--- config.mk ---
export PLATFORM = asap7
export DESIGN_NAME = weight_update_seq
export DESIGN_NICKNAME = d
export VERILOG_FILES = /design/src/rtl/weight_update_seq.sv
export SDC_FILE = /design/constraint.sdc
export NUM_CORES = 1
export LEC_CHECK = 0
export ABC_AREA = 0
export CAP_MARGIN = 20
export CORE_MARGIN = 1.2
export CORE_UTILIZATION = 56
export CORNER = TC
export CTS_CLUSTER_SIZE = 28
export DETAILED_ROUTE_END_ITERATION = 16
export DONT_BUFFER_PORTS = 1
export GPL_ROUTABILITY_DRIVEN = 1
export PLACE_DENSITY = 0.76
export REMOVE_ABC_BUFFERS = 1
export SETUP_SLACK_MARGIN = 2.0
export SYNTH_ARGS = -nofsm -noshare
export SYNTH_HDL_FRONTEND = slang
export SYNTH_SLANG_ARGS = --single-unit
--- constraint.sdc ---
# times in ps, capacitances in fF
create_clock -name wus_clk -period 260 [get_ports wus_clk]
set_clock_uncertainty 15 [all_clocks]
set_input_delay 13 -clock wus_clk [delete_from_list [all_inputs] [get_ports wus_clk]]
set_output_delay 13 -clock wus_clk [all_outputs]
set_load 3 [all_outputs]
--- src/rtl/weight_update_seq.sv ---
// weight_update_seq: sequences one update sweep over a stored weight array through an external update stage.
module weight_update_seq #(
    parameter int N_WEIGHTS = 4,
    parameter int IDX_W     = 2
) (
    input  logic             wus_clk,
    input  logic             wus_rst_n,
    input  logic             wus_start,
    input  logic [31:0]      wus_bp,
    input  logic [31:0]      wus_tm,
    input  logic [31:0]      wus_td,
    input  logic             wus_ld_en,
    input  logic [IDX_W-1:0] wus_ld_idx,
    input  logic [31:0]      wus_ld_w,
    input  logic [IDX_W-1:0] wus_rd_idx,
    output logic [31:0]      wus_rd_w,
    output logic [31:0]      wus_bpt_w,
    output logic [31:0]      wus_bpt_bp,
    output logic [31:0]      wus_bpt_tm,
    output logic [31:0]      wus_bpt_td,
    input  logic [31:0]      wus_bpt_wn,
    output logic             wus_busy,
    output logic             wus_done,
    output logic             wus_err
);
    typedef enum logic [1:0] {IDLE, PRESENT, CAPTURE, DONE} state_t;
    state_t state, state_nx;
    logic [IDX_W-1:0] idx;
    logic [31:0] w_mem [N_WEIGHTS];
    logic accept, last;
    assign wus_rd_w = w_mem[wus_rd_idx];
    assign last = idx == IDX_W'(N_WEIGHTS - 1);
    always_comb begin
        state_nx = state;
        accept   = 1'b0;
        case (state)
            IDLE: begin
                accept   = wus_start;
                state_nx = !wus_start ? IDLE : (wus_td == '0) ? DONE : PRESENT;
            end
            PRESENT: state_nx = CAPTURE;
            CAPTURE: state_nx = last ? DONE : PRESENT;
            default: state_nx = IDLE;
        endcase
        wus_busy = state != IDLE;
        wus_done = state == DONE;
    end
    always_ff @(posedge wus_clk) begin
        if (!wus_rst_n) begin
            state      <= IDLE;
            idx        <= '0;
            wus_bpt_w  <= '0;
            wus_bpt_bp <= '0;
            wus_bpt_tm <= '0;
            wus_bpt_td <= '0;
            wus_err    <= 1'b0;
            for (int i = 0; i < N_WEIGHTS; i++) w_mem[i] <= '0;
        end else begin
            state <= state_nx;
            if (accept) begin
                wus_bpt_bp <= wus_bp;
                wus_bpt_tm <= wus_tm;
                wus_bpt_td <= wus_td;
                wus_err    <= wus_td == '0;
                idx        <= '0;
            end
            // a load in the start cycle lands before PRESENT reads it
            if (state == IDLE && wus_ld_en) w_mem[wus_ld_idx] <= wus_ld_w;
            if (state == PRESENT) wus_bpt_w <= w_mem[idx];
            if (state == CAPTURE) begin
                w_mem[idx] <= wus_bpt_wn;
                if (!last) idx <= idx + 1'b1;
            end
        end
    end
endmodule

==> results of run 1 <==
timing repair:
item | 4_1_cts | 5_1_grt
hold endpoints to repair | 261 | 226
pin swaps | 93 | 85
setup buffers | 40 | 28
cloned | 15 | 10
hold buffers | 337 | 413
endpoints found under the setup margin | 202 | 292
sequential cells by signal (all words and copies together), names as in the netlist:
name,flops
idx,2
w_mem,128
state,2
wus_bpt_w,32
wus_err,1
wus_bpt_bp,32
wus_bpt_tm,32
wus_bpt_td,32
metal layers:
metal  routed length [um]  GRT usage  vias up
M4                   1430     0.0619      388
M3                   3340      0.303     2660
M6                     23          0        0
M7                      0          0        -
M2                   1960      0.321     9972
M5                    294     0.0331       30
M1                      -          -     6827
per-stage QoR:
stage / power [mW] / setup TNS [ps]
2_1_floorplan: 1.81 / -93707
3_3_place_gp: 1.89 / -785
3_5_place_dp: 1.90 / -1330
4_1_cts: 2.98 / -1839
5_1_grt: 3.23 / -4699
6_report: 3.18 / -3895
report_power, final:
| part | internal, mW | switching [mW] |
|---|---|---|
| sequential | 1.31 | 0.0514 |
| clock | 0.546 | 0.448 |
| combinational | 0.395 | 0.422 |
cells in the final DEF (no fill, tap or decap), drive strengths merged:
cell type,n
OAI22,2
AOI22,32
OA21,3
AOI211,1
AO32,33
OR3,224
AND3,6
NOR2,67
AND2,6
DFFHQN,261
AND4,1
OA22,2
INV,236
OAI21,96
OR4,5
OA211,225
OR2,4
NAND2,102
OR5,3
AO21,67
NOR3,1
BUF,958
cell type report:
cell class | instances | area [sq um]
Clock buffer | 52 | 7.65
Multi-Input combinational cell | 880 | 92.2
Tap cell | 134 | 3.91
Sequential cell | 261 | 76.1
Fill cell | 1097 | 63.1
Clock inverter | 3 | 0.219
Timing Repair Buffer | 906 | 76.2
Inverter | 233 | 10.8
logic make-up (layout without fill, tap and decap cells):
group / count (synthesis) / in the layout
AO/OA/AOI/OAI: 461 / 461
buffers and inverters: 374 / 1194
AND/OR/NAND/NOR: 419 / 419
flip-flops: 261 / 261
worst paths after layout:
kind / from / end / slack (ps) / depth (start not counted)
setup / recovery: state[1] / w_mem[3][3] / -33 / 6
setup reg to reg: state[1] / w_mem[3][3] / -33 / 6
hold reg to reg: w_mem[3][20] / w_mem[3][20] / 38 / 1
hold / removal: wus_ld_w[19] / w_mem[0][19] / -23 / 6
worst max-delay path: stages (launching register included):
cell      delay [ps]
DFFHQNx1          61
BUFx3             30
AND4x2            44
NOR3x1            22
OR3x2             52
BUFx6f            33
AOI22x1           16
==> Flow_metrics.wiki, run 1 <==
{| class="wikitable"
! Metric !! Value
|-
| Main flop type after synthesis || DFFHQNx1
|-
| DRC errors left || 0
|-
| Fraction of the mapped netlist area in simple logic gates || 0.198
|-
| I/O Pins || 331
|-
| Drt first-iter violations || 581
|-
| Main combinational cell family by area after synthesis || compound AO/OA/AOI/OAI gates
|-
| Design Area, Final || 267 sq um
|-
| Width of the die || 20.7 um
|-
| Critical Path End Type || flop
|-
| DP HPWL || 3.12 mm
|-
| Worst skew pair latency || 106 ps
|-
| Shortest period the worst path allows || 293 ps
|-
| Largest net degree at the start of global routing || 168
|-
| Largest cells by area after synthesis || DFFHQNx1, OA211x2, OR3x1
|-
| Final critical-path setup slack || -33.0 ps
|-
| Fraction of the yosys area taken by sequential cells || 0.405
|-
| Buffer levels on the longest clock path || 3
|-
| Cell with the most instances after synthesis || DFFHQNx1
|-
| Via count of the first global-routing pass || 14832
|-
| Fraction of layout cells with a size suffix above 1 || 0.556
|-
| Grt ovf || 0
|-
| Area fraction in compound gates after synthesis || 0.282
|-
| Lkg Pwr || 270 nW
|-
| Top post-synthesis cells by count || DFFHQNx1, INVx1, OA211x2
|-
| Number of warnings issued by yosys || 1
|-
| Critical path launch point type || flop
|-
| Total of max-cap violations || 0
|-
| Hold crit path type || in2reg
|-
| Vertical extent of the die || 20.7 um
|-
| Maximum level of the CTS H-tree || 1
|-
| Fin cells || 2469
|-
| Share of Yosys cell area claimed by the top area cell type || 0.405
|-
| Placed insts || 1574
|-
| Placement Cell Area || 189 sq um
|-
| Vias || 19877
|-
| First-pass iteration count of the detailed router || 6
|-
| Final wirelength || 7.05 mm
|-
| Required arrival time at the worst endpoint || 332 ps
|-
| Post-Syn Area per Cell || 0.124 sq um
|-
| Pwr per Cell Area || 11900 mW/mm^2
|-
| Hold violation total from the final report || 143
|-
| Clk Tree Root Cell || BUFx4
|-
| Largest area contributor in the synthesized netlist || DFFHQNx1
|-
| # rows || 67
|-
| Clock transition at the register clock pins on the worst setup and hold paths after CTS || 17 ps
|-
| Worst supply voltage drop on vdd || 4400 uV
|-
| Die Outline Area || 429 sq um
|-
| Pre-CTS setup slack || -20.5 ps
|-
| Number of distinct standard cells referenced by the synthesized netlist || 30
|-
| Clock tree from TritonCTS || done
|-
| Final GP Congestion || 0.587
|-
| Top fanout value on the critical path || 8
|-
| First-pass GRT wire length || 8.20 mm
|-
| Total number of nets in the final design || 2480
|-
| Slew Viols, Final || 0
|-
| Starting Density || 0.569
|-
| Post-synthesis cell area || 188 sq um
|-
| Area overhead of the layout relative to synthesis || 42.3%
|-
| Final core utilization || 0.809
|-
| Fmax || 3410 MHz
|-
| Crit path kind || reg2reg
|-
| Ratio of final minimum period to clock period || 1.13
|-
| Number of sinks on the clock net || 261
|-
| Fin Hold WS || -22.6 ps
|-
| Setup violators final || 216
|-
| Overall routing resource usage || 0.148
|-
| Post-synthesis register bit count || 261
|-
| Outcome || finished, violations left
|-
| Routed WL per cell || 2.86 um
|-
| Worst-case headroom to the max-slew limit || 0.208
|-
| FFs w/ async S/R, synth || 0
|-
| Violations in the final reports || hold timing, setup timing
|-
| Number of port buffers || 0
|-
| Antenna Nets Post-Route || 0
|-
| Worst slew pin tran || 253 ps
|-
| Data arrival time at the worst-slack endpoint || 365 ps
|-
| TritonCTS buffer count || 30
|-
| Synthesized instance count || 1515
|-
| Ant diodes || 0
|-
| Area share of xor/xnor cells in the synthesized design || 0
|-
| Share of synthesized cell area in full adder, half adder and majority cells || 0
|-
| Via/cell ratio || 8.05
|-
| Unrepaired setup endpoints after global routing || true
|-
| Core footprint || 330 sq um
|}
Note: power is estimated with default switching activity, not from simulation.
==> run 2: changes to the inputs <==
--- a/config.mk
+++ b/config.mk
@@ -7,7 +7,7 @@
 export LEC_CHECK = 0
 export ABC_AREA = 0
 export CAP_MARGIN = 20
-export CORE_MARGIN = 1.2
+export CORE_MARGIN = 0.5
 export CORE_UTILIZATION = 56
 export CORNER = TC
 export CTS_CLUSTER_SIZE = 28
==> run 2 against run 1 <==
  * The run still ends with hold timing, setup timing unresolved
  * Highest routed layer is now M5
  * Largest power group unchanged
  * Register-to-register slack hardly changed
  * Setup slack better by 0.99 ps
  * Critical path type unchanged
  * Sequential power hardly changed
==> Flow_metrics.wiki, run 2 (synthesized netlist as in run 1, its figures left out) <==
{| class="wikitable"
! Metric !! Value
|-
| Register name with the most flops || w_mem
|-
| Pwr per Cell Area || 12700 mW/mm^2 (+6.9%)
|-
| Total number of nets in the final design || 2016 (-19%)
|-
| Vertical extent of the die || 19.3 um (-6.8%)
|-
| Critical Path End Type || flop
|-
| Overall routing resource usage || 0.158 (+0.0106)
|-
| Required arrival time at the worst endpoint || 330 ps (-3 ps)
|-
| Grt ovf || 0 (unchanged)
|-
| Origin of the critical flop-to-flop path || state[1]
|-
| Maximum level of the CTS H-tree || 1 (unchanged)
|-
| First-pass iteration count of the detailed router || 4 (-2)
|-
| # rows || 67 (unchanged)
|-
| Fin Hold WS || -85.4 ps (-62.8 ps)
|-
| Ant diodes || 0 (unchanged)
|-
| Final-layout setup total negative slack || -4136 ps (-240 ps)
|-
| Total of max-cap violations || 0 (unchanged)
|-
| Fmax || 3420 MHz (+0.34%)
|-
| Pre-CTS setup slack || -21.4 ps (-0.940 ps)
|-
| Outcome || finished, violations left
|-
| Top library cells by usage in the layout, fill and taps aside || BUFx2, DFFHQNx1, OA211x2
|-
| Die Outline Area || 373 sq um (-13%)
|-
| Hold depth || 1 (-5)
|-
| Via count of the first global-routing pass || 14166 (-4.5%)
|-
| Clk Tree Root Cell || BUFx4
|-
| Hold violation total from the final report || 260 (+82%)
|-
| Ratio of final minimum period to clock period || 1.12 (-0.00381)
|-
| Data arrival time at the worst-slack endpoint || 362 ps (-4 ps)
|-
| Clock transition at the register clock pins on the worst setup and hold paths after CTS || 18 ps (about the same)
|-
| Worst skew pair latency || 105 ps (about the same)
|-
| Via/cell ratio || 8.23 (+2.2%)
|-
| Placement Cell Area || 188 sq um (-0.23%)
|-
| Fraction of layout cells with a size suffix above 1 || 0.440 (-0.116)
|-
| Largest net degree at the start of global routing || 169 (+0.60%)
|-
| Antenna Nets Post-Route || 0 (unchanged)
|-
| Core footprint || 330 sq um (unchanged)
|-
| Worst supply voltage drop on vdd || 5670 uV (+29%)
|-
| Clock tree from TritonCTS || done
|-
| Final wirelength || 5.51 mm (-22%)
|-
| Setup violators final || 194 (-10%)
|-
| Number of port buffers || 0 (unchanged)
|-
| Worst-case headroom to the max-slew limit || 0.381 (+0.172)
|-
| Reg2reg path depth || 7 (+1)
|-
| Critical path launch point type || flop
|-
| DP HPWL || 2.94 mm (-6.0%)
|-
| R2r setup slk || -32 ps (about the same)
|-
| Worst R2R End || w_mem[3][22]
|-
| Most common cell after layout, fill and taps aside || BUFx2
|-
| Lkg Pwr || 241 nW (-11%)
|-
| Final GP Congestion || 0.573 (-2.4%)
|-
| Buffer levels on the longest clock path || 3 (unchanged)
|-
| Hold crit path type || in2reg
|-
| Routed WL per cell || 2.75 um (-3.6%)
|-
| Design Area, Final || 233 sq um (-13%)
|-
| Top fanout value on the critical path || 8 (unchanged)
|-
| Starting Density || 0.569 (unchanged)
|-
| Violations in the final reports || hold timing, setup timing
|-
| Final critical-path setup slack || -32.0 ps (+0.992 ps)
|-
| Crit path kind || reg2reg
|-
| Unrepaired setup endpoints after global routing || true
|-
| Worst hold start || wus_rst_n
|-
| Area overhead of the layout relative to synthesis || 24.4%
|-
| Slew Viols, Final || 0 (unchanged)
|-
| TritonCTS buffer count || 30 (unchanged)
|-
| Drt first-iter violations || 395 (-32%)
|-
| Number of sinks on the clock net || 261 (unchanged)
|-
| Terminating pin of the worst hold path || wus_bpt_bp[14]
|-
| Shortest period the worst path allows || 292 ps (-0.992 ps)
|-
| Number of flip-flops in the largest register || 128 (unchanged)
|-
| Worst slew pin tran || 198 ps (-55.2 ps)
|-
| Vias || 16458 (-17%)
|-
| First-pass GRT wire length || 7.47 mm (-8.9%)
|-
| I/O Pins || 331 (unchanged)
|-
| DRC errors left || 0 (unchanged)
|-
| Width of the die || 19.3 um (-6.8%)
|}
==> run 2: changes by cell type in the layout (fill, tap and decap cells not counted), sizes merged <==
cell / delta
BUF: -467
INV: -2
==> run 2: what timing repair did <==
action,in CTS,in global routing
cloned,13,17
setup endpoints to repair,246,221
resized for setup,133,74
hold buffers,242,39
endpoints found under the hold margin,261,260
setup buffers,44,27
pin swaps,99,99
==> run 2: critical path: stages (launching register included) <==
cell and delay (ps):
DFFHQNx1 60, BUFx3 27, AND4x2 45, BUFx3 24, BUFx6f 20, AO32x1 41
NOR2x1 20, AOI22x1 17
==> run 2: layer usage <==
| metal | vias up | GRT usage | wire (um) |
|---|---|---|---|
| M1 | 5894 | - | - |
| M5 | 0 | 0.0336 | 216 |
| M6 | 0 | 0 | 0 |
| M4 | 248 | 0.0517 | 991 |
| M7 | - | 0 | 0 |
| M2 | 8482 | 0.347 | 1600 |
| M3 | 1834 | 0.336 | 2700 |
==> run 2: through the flow <==
| step | power, mW | hold WS, ps | utilization | cells |
|---|---|---|---|---|
| after floorplan | 1.81 | 5.02 | - | 1374 |
| after detailed placement | 1.89 | 9.98 | 0.570 | 1569 |
| after global routing | 3.02 | -88.5 | 0.707 | 2000 |
| final | 2.97 | -85.4 | 0.707 | 2000 |
| after CTS | 2.91 | -89.5 | 0.676 | 1917 |
| after global placement | 1.89 | 9.87 | 0.570 | 1569 |
==> run 2: report_power, final <==
group | switching [mW] | internal, mW | total [mW] | leakage [nW]
clock network | 0.427 | 0.518 | 0.945 | 9.68
registers | 0.0450 | 1.32 | 1.36 | 58.5
logic | 0.356 | 0.306 | 0.662 | 173
total | 0.828 | 2.14 | 2.97 | 241
==> run 2: how the worst max path moves through the flow <==
| stage | start | end | cells after the start | slack (ps) |
|---|---|---|---|---|
| finish | state[1] | w_mem[3][22] | 7 | -32 |
| global route | state[1] | w_mem[1][9] | 8 | -37 |
| CTS | state[1] | w_mem[3][21] | 6 | -20 |
| detailed placement | state[1] | w_mem[3][14] | 6 | -21 |
| global placement | state[1] | w_mem[3][26] | 6 | -18 |
| floorplan | idx[0] | w_mem[3][0] | 5 | -538 |
==> run 2: area by class of cell <==
cell class / count / area, sq um
Inverter: 233 / 10.8
Clock buffer: 49 / 7.32
Fill cell: 1344 / 96.7
Clock inverter: 1 / 0.0729
Timing Repair Buffer: 442 / 43.5
Tap cell: 134 / 3.91
Multi-Input combinational cell: 880 / 91.7
Sequential cell: 261 / 76.1
